$ cat src/rtl/hazard_controller.sv
// Pipeline hazard sequencer: decides when IF/ID/EX must stall, bubble or flush
// for load-use, multi-cycle mult/div and taken-branch hazards, and counts
// stall cycles in a saturating counter.
//
//   state    | meaning
//   ---------+-------------------------------------------------------------
//   RUN      | normal issue; outputs are decoded combinationally from inputs
//   MD_BUSY  | mult/div occupies EX; hold the front end and insert bubbles
//   FLUSH    | extra flush cycles after a taken branch (FLUSH_CYCLES > 1)
module hazard_controller #(
  parameter int MD_LATENCY   = 8,
  parameter int FLUSH_CYCLES = 1,
  parameter int CNT_WIDTH    = 16,
  parameter int AWIDTH       = 5
) (
  input  logic                 i_clk,
  input  logic                 i_rst,
  input  logic                 hz_i_ds_valid,
  input  logic [AWIDTH-1:0]    hz_i_ds_addr_rs1,
  input  logic [AWIDTH-1:0]    hz_i_ds_addr_rs2,
  input  logic                 hz_i_ds_use_rs2,
  input  logic                 hz_i_ds_md,
  input  logic                 hz_i_es_memread,
  input  logic                 hz_i_es_regwrite,
  input  logic [AWIDTH-1:0]    hz_i_es_addr_rd,
  input  logic                 hz_i_es_branch_taken,
  input  logic                 hz_i_cnt_clr,
  output logic                 hz_o_stall,
  output logic                 hz_o_bubble,
  output logic                 hz_o_flush,
  output logic                 hz_o_md_start,
  output logic                 hz_o_md_busy,
  output logic [1:0]           hz_o_state,
  output logic [CNT_WIDTH-1:0] hz_o_stall_cnt
);

  localparam int TMAX = (MD_LATENCY > FLUSH_CYCLES) ? MD_LATENCY : FLUSH_CYCLES;
  localparam int TW   = $clog2(TMAX + 1);
  localparam logic [TW-1:0] MD_RELOAD = TW'(MD_LATENCY - 1);
  localparam logic [TW-1:0] FL_RELOAD = TW'(FLUSH_CYCLES - 1);
  localparam logic [TW-1:0] TMR_ONE   = TW'(1);

  typedef enum logic [1:0] {
    ST_RUN     = 2'd0,
    ST_MD_BUSY = 2'd1,
    ST_FLUSH   = 2'd2
  } state_e;

  state_e               state_q, state_d;
  logic [TW-1:0]        tmr_q, tmr_d;
  logic                 md_done_q, md_done_d;
  logic [CNT_WIDTH-1:0] stall_cnt_q;

  logic lu;
  logic stall_c, bubble_c, flush_c, md_start_c, md_busy_c;

  // A load whose destination feeds the decode-stage instruction; r0 never hazards.
  assign lu = hz_i_es_memread & hz_i_es_regwrite & (hz_i_es_addr_rd != '0) & hz_i_ds_valid &
              ((hz_i_ds_addr_rs1 == hz_i_es_addr_rd) |
               (hz_i_ds_use_rs2 & (hz_i_ds_addr_rs2 == hz_i_es_addr_rd)));

  // Next-state and hazard-output decode; branch beats load-use beats mult/div.
  always_comb begin
    state_d    = state_q;
    tmr_d      = tmr_q;
    md_done_d  = md_done_q;
    stall_c    = 1'b0;
    bubble_c   = 1'b0;
    flush_c    = 1'b0;
    md_start_c = 1'b0;
    md_busy_c  = 1'b0;
    case (state_q)
      ST_RUN: begin
        // md_done only needs to mask the single cycle in which the finished op leaves decode
        md_done_d = 1'b0;
        if (hz_i_es_branch_taken) begin
          flush_c = 1'b1;
          if (FLUSH_CYCLES > 1) begin
            state_d = ST_FLUSH;
            tmr_d   = FL_RELOAD;
          end
        end else if (lu) begin
          stall_c  = 1'b1;
          bubble_c = 1'b1;
        end else if (hz_i_ds_valid && hz_i_ds_md && !md_done_q) begin
          md_start_c = 1'b1;
          stall_c    = 1'b1;
          bubble_c   = 1'b1;
          state_d    = ST_MD_BUSY;
          tmr_d      = MD_RELOAD;
        end
      end
      ST_MD_BUSY: begin
        stall_c   = 1'b1;
        bubble_c  = 1'b1;
        md_busy_c = 1'b1;
        tmr_d     = tmr_q - TMR_ONE;
        if (tmr_q == TMR_ONE) begin
          state_d   = ST_RUN;
          md_done_d = 1'b1;
        end
      end
      ST_FLUSH: begin
        flush_c = 1'b1;
        if (hz_i_es_branch_taken) begin
          tmr_d = FL_RELOAD;
        end else begin
          tmr_d = tmr_q - TMR_ONE;
          if (tmr_q == TMR_ONE) state_d = ST_RUN;
        end
      end
      default: begin
        state_d = ST_RUN;
        tmr_d   = '0;
      end
    endcase
  end

  // Outputs are forced low for the whole time reset is held, even mid-sequence.
  assign hz_o_stall     = stall_c    & i_rst;
  assign hz_o_bubble    = bubble_c   & i_rst;
  assign hz_o_flush     = flush_c    & i_rst;
  assign hz_o_md_start  = md_start_c & i_rst;
  assign hz_o_md_busy   = md_busy_c  & i_rst;
  assign hz_o_state     = state_q;
  assign hz_o_stall_cnt = stall_cnt_q;

  // FSM state, cycle timer and mult/div completion flag.
  always_ff @(posedge i_clk or negedge i_rst) begin
    if (!i_rst) begin
      state_q   <= ST_RUN;
      tmr_q     <= '0;
      md_done_q <= 1'b0;
    end else begin
      state_q   <= state_d;
      tmr_q     <= tmr_d;
      md_done_q <= md_done_d;
    end
  end

  // Saturating stall-cycle counter; clear wins over a coincident stall.
  always_ff @(posedge i_clk or negedge i_rst) begin
    if (!i_rst) begin
      stall_cnt_q <= '0;
    end else if (hz_i_cnt_clr) begin
      stall_cnt_q <= '0;
    end else if (hz_o_stall && (stall_cnt_q != '1)) begin
      stall_cnt_q <= stall_cnt_q + 1'b1;
    end
  end

endmodule

$ cat config.mk
export PLATFORM = ihp-sg13g2
export DESIGN_NAME = hazard_controller
export DESIGN_NICKNAME = d
export VERILOG_FILES = /design/src/rtl/hazard_controller.sv
export SDC_FILE = /design/constraint.sdc
export NUM_CORES = 1
export LEC_CHECK = 0
export CAP_MARGIN = 10
export CORE_MARGIN = 22
export CORE_UTILIZATION = 45
export DETAILED_ROUTE_END_ITERATION = 8
export DONT_BUFFER_PORTS = 1
export GPL_TIMING_DRIVEN = 0
export HOLD_SLACK_MARGIN = 0.06
export SYNTH_ARGS = -nofsm -noshare
export SYNTH_HDL_FRONTEND = slang
export SYNTH_SLANG_ARGS = --single-unit
$ cat constraint.sdc
create_clock -name i_clk -period 3.5 [get_ports i_clk]
set_clock_uncertainty 0.2 [all_clocks]
set_input_delay 0.175 -clock i_clk [delete_from_list [all_inputs] [get_ports i_clk]]
set_output_delay 0.175 -clock i_clk [all_outputs]
set_load 0.05 [all_outputs]
---- After elaboration in Yosys (flattened, before gate mapping) ----
Cells that the tools add are included.
cells by class
  $add $sub $neg .......................... 2
  multipliers ............................. 0
  div/mod/pow operators ................... 0
  multiplexer cells ....................... 25
  reduce and logical (&&, ||, !) cells .... 11
  shift operators ......................... 0
  equality and inequality tests ........... 11
  $lt $le $gt $ge ......................... 0
  bitwise logic cells ..................... 10
operators with widths
  kind                   count
  $mux 16                2
  $add 16x1->16 const B  1
  $mux 4                 4
  $ne 16x16->1 const B   1
  $pmux 4 s3             1
  $eq 5x5->1             2
  $mux 2                 5
  $ne 2x2->1 const B     5
  $and 1x1->1            9
  $mux 1                 9
  $pmux 1 s2             3
  $pmux 2 s3             1
  $reduce_bool 5->1      1
  $eq 4x1->1 const B     1
  $reduce_and 4->1       1
  $reduce_bool 2->1      2
  $sub 4x1->4 const B    1
  $logic_and 1x1->1      3
  $reduce_and 3->1       1
  $eq 2x1->1 const B     1
  $eq 2x2->1 const B     1
  $logic_not 2->1        1
  $reduce_and 2->1       1
  $logic_not 1->1        1
  $or 1x1->1             1
word-level totals
  bits in read-only memories .............. 0
  word-level logic and storage cells ...... 63
  input port bits ......................... 24
  output and inout bits ................... 23
  memories ................................ 0
  bits in registers ....................... 23
  latch bits .............................. 0
  RAM bits ................................ 0

---- Logic depth before layout (Yosys ltp) ----
Gate-level depths: netlist of run 1.
  depth in word-level cells ............... 11
  mapped depth ............................ 7
  mapped depth without buffers ............ 6

---- Worst setup path before layout of run 1 ----
No wires, ideal clock.
  path type ............................... input-to-output
  start ................................... in hz_i_ds_addr_rs2[3]
  end ..................................... out hz_o_stall
  arrival time ............................ 1540 ps
  setup slack ............................. 1585 ps
  path buffers ............................ 2
  stages .................................. 7
  cells stage by stage .................... xor2_1 -> nor4_1 -> a22oi_1 -> o21ai_1 -> buf_1 -> nor2b_1 -> buf_1
on the way
  longest elaborated chain between the ends .. 8
ends and longest elaborated chain
  what                 line  text
  start, declared      20    input logic [AWIDTH-1:0] hz_i_ds_addr_rs2,
  $eq 5x5->1           60    (hz_i_ds_use_rs2 & (hz_i_ds_addr_rs2 == hz_i_es_addr_rd)));
  $and 1x1->1          60
  $or 1x1->1           59    ((hz_i_ds_addr_rs1 == hz_i_es_addr_rd) |
  $and 1x1->1          58    assign lu = hz_i_es_memread & hz_i_es_regwrite & (hz_i_es_addr_rd != '0) & hz_i_ds_valid &
  $mux 1 (2 in a row)  --
  $pmux 1 s2           --
  $and 1x1->1          --
  end, declared        28    output logic hz_o_stall,
Every way passes these cells.

---- Final worst setup path of run 1 ----
Same ends and word-level chain as after synthesis.

==> results_dict.tcl, run 1 <==
set metrics [dict create \
    drt-metal2-wl_um 2490 \
    cts.path.max_buffers 2 \
    seq_area_frac_synth_pct 43.5 \
    setup_viol 0 \
    drv_fanout 0 \
    postCtsSetupBuffers 0 \
    fin_cells 178 \
    reg2reg_slack_ns 1.54 \
    layout_min_cycle_time_ns 2.22 \
    slew_viol_final 0 \
    synthSimpleGateAreaFrac_pct 30.4 \
    drt_iter0_drc 79 \
    worstHoldPathType "input port to flip-flop" \
    power_mw 0.665 \
    htree_levels 2 \
    wl_metal3_um 2410 \
    ys_ff_latch 22 \
    yosysUniqueCellTypes 28 \
    antenna_found_initial 0 \
    reg2reg_to "hz_o_stall_cnt[2]$_DFFE_PN0P_" \
    synth_mux_area_share_pct 7.33 \
    antenna_cells 0 \
    grt_pass1_vias 1145 \
    gp_congestion 0.578 \
    crit_type "input port to output port" \
    synth_top_area_share_pct 43.5 \
    wl_metal4_um 91 \
    drt.antenna.violating_nets 0 \
    timing.rr.start "hz_o_stall_cnt[0]$_DFFE_PN0P_" \
    pwr_density_cell_nw_per_um2 251 \
    tap_cells 0 \
    first_pass_iters 4 \
    power_leakage_nw 177 \
    placementRows 19 \
    syn_inst 161 \
    cts_root_buffer "buf_4" \
    start_kind "input port" \
    synth_area_um2 2470 \
    min_period_over_period_pct 63.5 \
    cts_tree "done" \
    final.setup.tns_ns 0 \
    die_area_um2 14000 \
    rsz0062_at_grt "no" \
    cp.arrival_ns 1.85 \
    ir_drop_uv 1840 \
    fillers 305 \
    multi_input_area_um2 1260 \
    worstPathRequired_ns 3.12 \
    avgSynthCellArea_um2 15.4 \
    timing.max_cap.violations 0 \
    fin_nets 202 \
    hpwl_um 3870 \
    synthTopCellsByArea "dfrbpq_1 (44%), mux2_1 (7.3%), nor2_1 (5.3%)" \
    synth_fp_nets 185 \
    cts_made_buffers 5 \
    mostFrequentLayoutCell "dfrbpq_1" \
    crit_fanout 8 \
    synth_xor_area_share_pct 5.87 \
    ff_latch_area_um2 1080 \
    maxSlewHeadroom_pct 80.6 \
    drt-total-wl_um 5000 \
    hold_violations 0 \
    grt_pass1_wl_um 7660 \
    track_usage_pct 5.03 \
    status "completed" \
    synth_top_cell_by_area "dfrbpq_1" \
    dieHeight_um 118 \
    area.growth.synth_to_final_pct 7.04 \
    cts_num_sinks 22 \
    reg2reg_depth 6 \
    core_um2 5310 \
    synth_comb_area_leader "simple AND/OR/NAND/NOR gates" \
    wl_per_cell_um 28.1 \
    vias 1122 \
    crit_start "hz_i_ds_addr_rs2[3]" \
    yosysWarnings 1 \
    fp.dieW_um 118 \
    whs_path_depth 4 \
    endpoint_kind "output port" \
    max_freq_mhz 450 \
    start_util_pct 46.6 \
    overflow 0 \
    route.detailed.drc 0 \
    clk_latency_ns 0.19 \
    vias_per_cell 6.30 \
    synth-compound-area-share_pct 7.55 \
    ios 47 \
    final_cell_mix "dfrbpq_1 (22), nor2_1 (18), buf_1 (15)" \
    grt_max_degree 23 \
    clkSlewWorstSetupHoldPaths_ns 0.04 \
    drive_gt1_share_pct 5.62 \
    portBuffers 0 \
    whs_endpoint "hz_o_state[0]$_DFFE_PN0P_" \
    hp-start "hz_i_ds_valid" \
    place.detailed.instances 165 \
    tightest_slew_ns 0.486 \
]
stage by stage:
step | hold WS, ns | setup WS (ns) | instance area [µm²] | utilization, %
floorplan | 0.0672 | 1.58 | 2470 | -
global placement | 0.0824 | 1.34 | 2470 | 46.6
detailed placement | 0.0854 | 1.26 | 2500 | 47.2
CTS | 0.0811 | 1.26 | 2620 | 49.4
global route | 0.116 | 1.17 | 2650 | 49.9
finish | 0.0911 | 1.28 | 2650 | 49.9
where the power goes:
part / internal [mW] / switching, mW
Sequential: 0.387 / 0.0227
Clock: 0.0543 / 0.0533
Combinational: 0.0460 / 0.101
Total: 0.487 / 0.177
timing repair:
item | in CTS | in global routing
hold endpoints to repair | 25 | 0
gates resized for setup | 0 | 0
hold buffers | 2 | 0
per-layer routing:
metal | global-route usage [%] | part of all wire [%] | up-vias
Metal5 | 0 | 0 | -
Metal4 | 0 | 1.8 | 0
Metal3 | 8.18 | 48 | 14
Metal2 | 12.5 | 50 | 510
Metal1 | - | - | 598
cell type report:
class	instances	share of cell area, %
buffer	8	2.26
clock buffer	5	2.74
clock inverter	2	0.411
inverter	12	2.47
multi-input combinational	118	47.7
sequential	22	40.7
tie	1	0.274
timing repair buffer	10	3.42
state kept, by name, summed over array words and instances, names as in the netlist:
name,cells
hz_o_state,1
md_done_q,1
hz_o_stall_cnt,16
tmr_q,4
worst max-delay path, cell delays in order:
cell	delay (ns)
xor2_1	0.10
nor4_1	0.16
a22oi_1	0.11
o21ai_1	0.22
buf_1	0.14
buf_1	0.18
nor2b_1	0.45
buf_1	0.31
cells in the mapped netlist, drive strengths merged:
| library cell | n |
|---|---|
| xnor2 | 1 |
| buf | 8 |
| nor4 | 3 |
| and2 | 3 |
| dfrbpq | 22 |
| nand2b | 1 |
| a22oi | 1 |
| and3 | 6 |
| a21oi | 7 |
| nand3b | 1 |
| tielo | 1 |
| nand4 | 6 |
| nor2b | 11 |
| a21o | 6 |
| or2 | 1 |
| nand3 | 12 |
| mux2 | 10 |
| nor2 | 19 |
| o21ai | 4 |
| and4 | 1 |
| nor3 | 7 |
| nand2 | 9 |
| xor2 | 9 |
| inv | 12 |
how the worst max path moves through the flow:
stage | to | cells past startpoint
detailed placement | hz_o_stall | 8
global route | hz_o_stall | 8
finish | hz_o_stall | 8
global placement | hz_o_stall | 7
floorplan | hz_o_stall | 7
CTS | hz_o_stall | 8
logic make-up after synthesis:
logic type	Yosys count
AO/OA/AOI/OAI	18
XOR/XNOR	10
buffers and inverters	20
flip-flops	22
multiplexers	10
other	1
AND/OR/NAND/NOR	80
Power figures use the tool's default switching activity.
==> inputs of run 2 (changes only) <==
--- a/config.mk
+++ b/config.mk
@@ -5,6 +5,7 @@
 export SDC_FILE = /design/constraint.sdc
 export NUM_CORES = 1
 export LEC_CHECK = 0
+export ABC_AREA = 1
 export CAP_MARGIN = 10
 export CORE_MARGIN = 22
 export CORE_UTILIZATION = 45
==> constraint.sdc (replaced) <==
create_clock -name i_clk -period 1.85 [get_ports i_clk]
set_clock_uncertainty 0.2 [all_clocks]
set_input_delay 0.0925 -clock i_clk [delete_from_list [all_inputs] [get_ports i_clk]]
set_output_delay 0.0925 -clock i_clk [all_outputs]
set_load 0.05 [all_outputs]
==> run 2 against run 1 <==
Compared with the run above: the run now ends with negative setup slack unresolved; power is 100% higher; wire length up 23%; synthesized cell count rose by 22%; synthesized area rose by 2.4%; sequential share of layout area shrank 5.9 points.
==> results_dict.tcl, run 2 <==
set metrics [dict create \
    status "finished with violations" \
    violations "negative setup slack" \
    cts_num_sinks 22 \
    avgSynthCellArea_um2 12.9 \
    syn_inst 197 \
    htree_levels 2 \
    yosysUniqueCellTypes 24 \
    drt_iter0_drc 117 \
    synth_top_cell_by_area "dfrbpq_1" \
    portBuffers 0 \
    maxSlewHeadroom_pct 72.6 \
    reg2reg_depth 11 \
    hp-start "tmr_q[3]$_DFFE_PN0P_" \
    track_usage_pct 5.84 \
    reg2reg_slack_ns -0.06 \
    vias 1470 \
    pwr_density_cell_nw_per_um2 433 \
    cts_tree "done" \
    place.detailed.instances 202 \
    wl_metal3_um 2540 \
    ys.flop_type "dfrbpq_1" \
    synth_fp_nets 221 \
    antenna_cells 0 \
    crit_type "flip-flop to flip-flop" \
    tightest_slew_ns 0.686 \
    die_area_um2 14200 \
    synthTopCellsByArea "dfrbpq_1 (43%), nand2_1 (11%), nand3_1 (7.9%)" \
    whs_endpoint "tmr_q[3]$_DFFE_PN0P_" \
    synth_area_um2 2530 \
    crit_fanout 5 \
    layout_setup_ws_ns -0.0600 \
    gp_congestion 0.535 \
    route.detailed.drc 0 \
    dieHeight_um 119 \
    yosysWarnings 1 \
    yosysMostFrequentCell "nand2_1" \
    antenna_found_initial 0 \
    start_kind "flip-flop" \
    drt-metal2-wl_um 3130 \
    timing.rr.start "hz_o_stall_cnt[0]$_DFFE_PN0P_" \
    grt_pass1_wl_um 9040 \
    placementRows 19 \
    drt.antenna.violating_nets 0 \
    ys_ff_latch 22 \
    ir_drop_uv 2190 \
    first_pass_iters 4 \
    wl_per_cell_um 25.3 \
    power_leakage_nw 157 \
    cts_root_buffer "buf_4" \
    synth_top_area_share_pct 42.5 \
    max_freq_mhz 524 \
    overflow 0 \
    cts.path.max_buffers 2 \
    mostFrequentLayoutCell "buf_1" \
    drt-total-wl_um 6130 \
    setup_viol 15 \
    tap_cells 0 \
    cts_made_buffers 5 \
    hold_violations 0 \
    start_util_pct 47.1 \
    min_period_over_period_pct 103 \
    whs_path_depth 1 \
    grt_pass1_vias 1341 \
    wl_metal4_um 463 \
    area.growth.synth_to_final_pct 23.0 \
    seq_area_frac_synth_pct 42.5 \
    timing.max_cap.violations 0 \
    drive_gt1_share_pct 16.5 \
    fin_nets 266 \
    vias_per_cell 6.07 \
    slew_viol_final 0 \
    synthTopCellsByCount "nand2_1 (38), inv_1 (27), nor2_1 (26), dfrbpq_1 (22), nand3_1 (22)" \
    final_cell_mix "buf_1 (33), inv_1 (27), nor2_1 (25), nand2_1 (25), nand3_1 (22)" \
    largest_reg_flops 16 \
    reg2reg_to "hz_o_stall_cnt[4]$_DFFE_PN0P_" \
    endpoint_kind "flip-flop" \
    drv_fanout 0 \
    worstPathRequired_ns 1.73 \
    core_um2 5380 \
    worstHoldPathType "flip-flop to flip-flop" \
    top_layer "Metal4" \
    fin_cells 242 \
    hpwl_um 4350 \
    fp.dieW_um 119 \
    clkSlewWorstSetupHoldPaths_ns 0.04 \
    ios 47 \
    pre_cts_slack_ns -0.586 \
    grt_max_degree 23 \
    clk_latency_ns 0.20 \
    layout_min_cycle_time_ns 1.91 \
    cp.arrival_ns 1.79 \
    rsz0062_at_grt "yes" \
]
[run 2: cell types whose count changed after synthesis, moves of 4 or more]
cell | previous run | this run
xor2_1 | 9 | 2
a21oi_1 | 7 | 3
a21o_1 | 6 | 1
nor3_1 | 5 | 17
inv_1 | 12 | 27
and3_1 | 6 | 2
nand2_1 | 9 | 38
nor2_1 | 18 | 26
nor2b_1 | 11 | 0
nand3_1 | 12 | 22
mux2_1 | 10 | 0
[run 2: area by class of cell]
type                            count  area, µm²
Fill cell                         301       2260
Multi-Input combinational cell    138       1300
Sequential cell                    22       1090
Timing Repair Buffer               38        406
Inverter                           27        151
Buffer                              9       83.5
Clock buffer                        5       72.6
Clock inverter                      2       10.9
Tie cell                            1       7.26
[run 2: worst max path at each step]
stage | slack [ns] | startpoint | to
4_1_cts | -0.11 | hz_o_stall_cnt[1]$_DFFE_PN0P_ | hz_o_stall_cnt[9]$_DFFE_PN0P_
5_1_grt | -0.23 | hz_o_stall_cnt[0]$_DFFE_PN0P_ | hz_o_stall_cnt[9]$_DFFE_PN0P_
6_report | -0.06 | hz_o_stall_cnt[0]$_DFFE_PN0P_ | hz_o_stall_cnt[4]$_DFFE_PN0P_
3_3_place_gp | -0.36 | hz_o_stall_cnt[0]$_DFFE_PN0P_ | hz_o_stall_cnt[13]$_DFFE_PN0P_
2_1_floorplan | -0.05 | hz_o_stall_cnt[0]$_DFFE_PN0P_ | hz_o_stall_cnt[14]$_DFFE_PN0P_
3_5_place_dp | -0.59 | hz_o_stall_cnt[0]$_DFFE_PN0P_ | hz_o_stall_cnt[9]$_DFFE_PN0P_
[run 2: logic make-up (layout without fill, tap and decap cells)]
logic type / Yosys count / count (layout) / share of synthesized area [%]
and+or+nand+nor: 119 / 119 / 39.9
xor gates and xnor gates: 6 / 6 / 3.44
other: 1 / 1 / 0.286
AOI/OAI and AO/OA: 13 / 13 / 5.08
DFF: 22 / 22 / 42.5
buffers and inverters: 36 / 81 / 8.73
[run 2: critical path, stage by stage (launching register included)]
cell and delay [ns]:
dfrbpq_2 0.29, nand2_2 0.10, nor3_2 0.09, nand4_1 0.18, nor3_2 0.13, nand4_1 0.17, nor3_2 0.12, nand3_1 0.12
nand2_2 0.07, buf_1 0.14, nand3_1 0.12, nand2_1 0.06
[run 2: stage by stage]
stage / util, % / total power [mW] / area [µm²] / TNS [ns] / hold WS (ns)
6_report: 58.0 / 1.35 / 3120 / -0.668 / 0.109
5_1_grt: 58.0 / 1.40 / 3120 / -3.11 / 0.121
4_1_cts: 56.6 / 1.35 / 3050 / -1.22 / 0.109
2_1_floorplan: - / 1.01 / 2540 / -0.552 / -0.0105
3_5_place_dp: 47.9 / 1.08 / 2580 / -7.02 / 0.00292
3_3_place_gp: 47.3 / 1.05 / 2540 / -4.73 / 0.000329
[run 2: metal layers]
metal   track usage, %  up-vias
Metal1               -      744
Metal3            8.60       69
Metal2            15.1      657
Metal5               0        -
Metal4           0.576        0
[run 2: what timing repair did]
item	4_1_cts	5_1_grt
pin swaps	14	9
hold buffers	8	0
resized for setup	16	13
setup buffers	27	1
hold endpoints to repair	32	0
endpoints found under the setup margin	17	17
[run 2: power by group]
group | switching, mW | internal [mW]
clock | 0.109 | 0.103
sequential | 0.0571 | 0.746
combinational | 0.205 | 0.131
==> inputs of run 3 (changes only) <==
--- a/config.mk
+++ b/config.mk
@@ -5,7 +5,7 @@
 export SDC_FILE = /design/constraint.sdc
 export NUM_CORES = 1
 export LEC_CHECK = 0
-export ABC_AREA = 1
+export ABC_AREA = 0
 export CAP_MARGIN = 10
 export CORE_MARGIN = 22
 export CORE_UTILIZATION = 45
==> run 3 against run 2 <==
Compared with the run above: the flow now finishes without violations; via count down 21%; non-clock buffer count down 24; global-route usage down 0.71 points; highest routed layer unchanged; critical path type unchanged.
==> results_dict.tcl, run 3 (synthesized netlist as in run 1, its figures left out) <==
set metrics [dict create \
    status "completed" \
    post-route-cell-area_um2 2730 \
    htree_levels 2 \
    ios 47 \
    antenna_cells 0 \
    crit_fanout 6 \
    timing.max_cap.violations 0 \
    tightest_slew_ns 0.472 \
    hold_violations 0 \
    worstPathRequired_ns 1.72 \
    largest_reg_flops 16 \
    power_leakage_nw 173 \
    maxSlewHeadroom_pct 81.2 \
    drv_fanout 0 \
    cts_made_buffers 5 \
    wl_per_cell_um 28.0 \
    cts_tree "done" \
    grt_pass1_vias 1157 \
    layout_min_cycle_time_ns 1.71 \
    drt-total-wl_um 5120 \
    min_period_over_period_pct 92.6 \
    pwr_density_cell_nw_per_um2 471 \
    start_util_pct 46.6 \
    final_cell_mix "nor2_1 (18), dfrbpq_1 (18), inv_1 (14), buf_1 (14), nand3_1 (12)" \
    overflow 0 \
    tap_cells 0 \
    gp_congestion 0.578 \
    dieHeight_um 118 \
    clkSlewWorstSetupHoldPaths_ns 0.04 \
    crit_type "flip-flop to flip-flop" \
    placementRows 19 \
    max_freq_mhz 584 \
    hpwl_um 3870 \
    fillers 304 \
    slew_viol_final 0 \
    drt.antenna.violating_nets 0 \
    cts_num_sinks 22 \
    cts_root_buffer "buf_4" \
    setup_viol 0 \
    portBuffers 0 \
    drive_gt1_share_pct 10.9 \
    worstHoldPathType "input port to flip-flop" \
    vias_per_cell 6.33 \
    die_area_um2 14000 \
    endpoint_kind "flip-flop" \
    fin_nets 207 \
    cp.arrival_ns 1.58 \
    fp.dieW_um 118 \
    clk_latency_ns 0.19 \
    first_pass_iters 4 \
    antenna_found_initial 0 \
    core_um2 5310 \
    track_usage_pct 5.13 \
    final.setup.tns_ns 0 \
    fin_util_pct 51.5 \
    hold_slack_ns 0.0683 \
    area.growth.synth_to_final_pct 10.5 \
    cts.path.max_buffers 2 \
    vias 1159 \
    ir_drop_uv 2320 \
    start_kind "flip-flop" \
    grt_pass1_wl_um 7800 \
    grt_max_degree 23 \
    route.detailed.drc 0 \
    place_area_um2 2500 \
    drt_iter0_drc 67 \
    rsz0062_at_grt "no" \
]
==> run 3: cell types whose count changed in the layout (fill, tap and decap cells not counted), moves of 7 or more <==
cell	previous run	this run
buf_1	33	14
xor2_1	2	9
nand2_1	25	9
mux2_1	0	10
nand3_1	22	12
nor2_1	25	18
nor3_1	16	5
nor2b_1	0	10
inv_1	27	14
nand2_2	16	0
==> run 3: layout make-up <==
cell class	instances	area, µm²	area share [%]
timing repair buffer	15	147	5.37
tie	1	7.26	0.265
buffer	8	78.0	2.85
inverter	12	65.3	2.39
clock inverter	2	10.9	0.398
sequential	22	1090	39.7
clock buffer	5	72.6	2.65
multi-input combinational	118	1270	46.4
==> run 3: metal layers <==
layer   up-vias  wire, µm  track usage, %
Metal3       17      2470            8.21
Metal4        0       114           0.138
Metal2      536      2540            12.8
Metal5        -         0               0
Metal1      606         -               -
==> run 3: where the power goes <==
| part | total, mW | internal, mW | switching, mW |
|---|---|---|---|
| Clock | 0.206 | 0.103 | 0.103 |
| Combinational | 0.304 | 0.109 | 0.195 |
| Sequential | 0.777 | 0.734 | 0.0432 |
==> run 3: critical path, stage by stage, from the launching register on <==
cell and delay [ns]:
dfrbpq_2 0.29, and4_1 0.22, nand4_1 0.12, buf_2 0.13
or2_1 0.13, nor3_2 0.17, nand4_1 0.17, mux2_1 0.17
==> run 3: through the flow <==
step                      power (mW)  std cells  setup WS (ns)
after floorplan                0.990        161         0.0999
after global placement          1.04        161         -0.146
after detailed placement        1.05        165         -0.221
after global routing            1.34        183         0.0264
after CTS                       1.28        177         0.0241
final                           1.29        183          0.138
==> run 3: path summary, 6_finish.rpt <==
check | from | end | slack [ns] | depth (start not counted)
max | hz_o_stall_cnt[0]$_DFFE_PN0P_ | hz_o_stall_cnt[13]$_DFFE_PN0P_ | 0.14 | 7
min | hz_i_cnt_clr | hz_o_stall_cnt[7]$_DFFE_PN0P_ | 0.07 | 3
max reg2reg | hz_o_stall_cnt[0]$_DFFE_PN0P_ | hz_o_stall_cnt[13]$_DFFE_PN0P_ | 0.14 | 7
min reg2reg | tmr_q[3]$_DFFE_PN0P_ | tmr_q[3]$_DFFE_PN0P_ | 0.10 | 1
max in group asynchronous | i_rst | hz_o_stall_cnt[1]$_DFFE_PN0P_ | 0.83 | 3
min in group asynchronous | i_rst | hz_o_stall_cnt[4]$_DFFE_PN0P_ | 0.32 | 2
==> run 3: timing repair <==
item                       4_1_cts  5_1_grt
pin swaps                        1        0
hold endpoints to repair        27        0
setup endpoints to repair       16        2
setup buffers                    2        2
resized for setup                8        3
hold buffers                     3        0
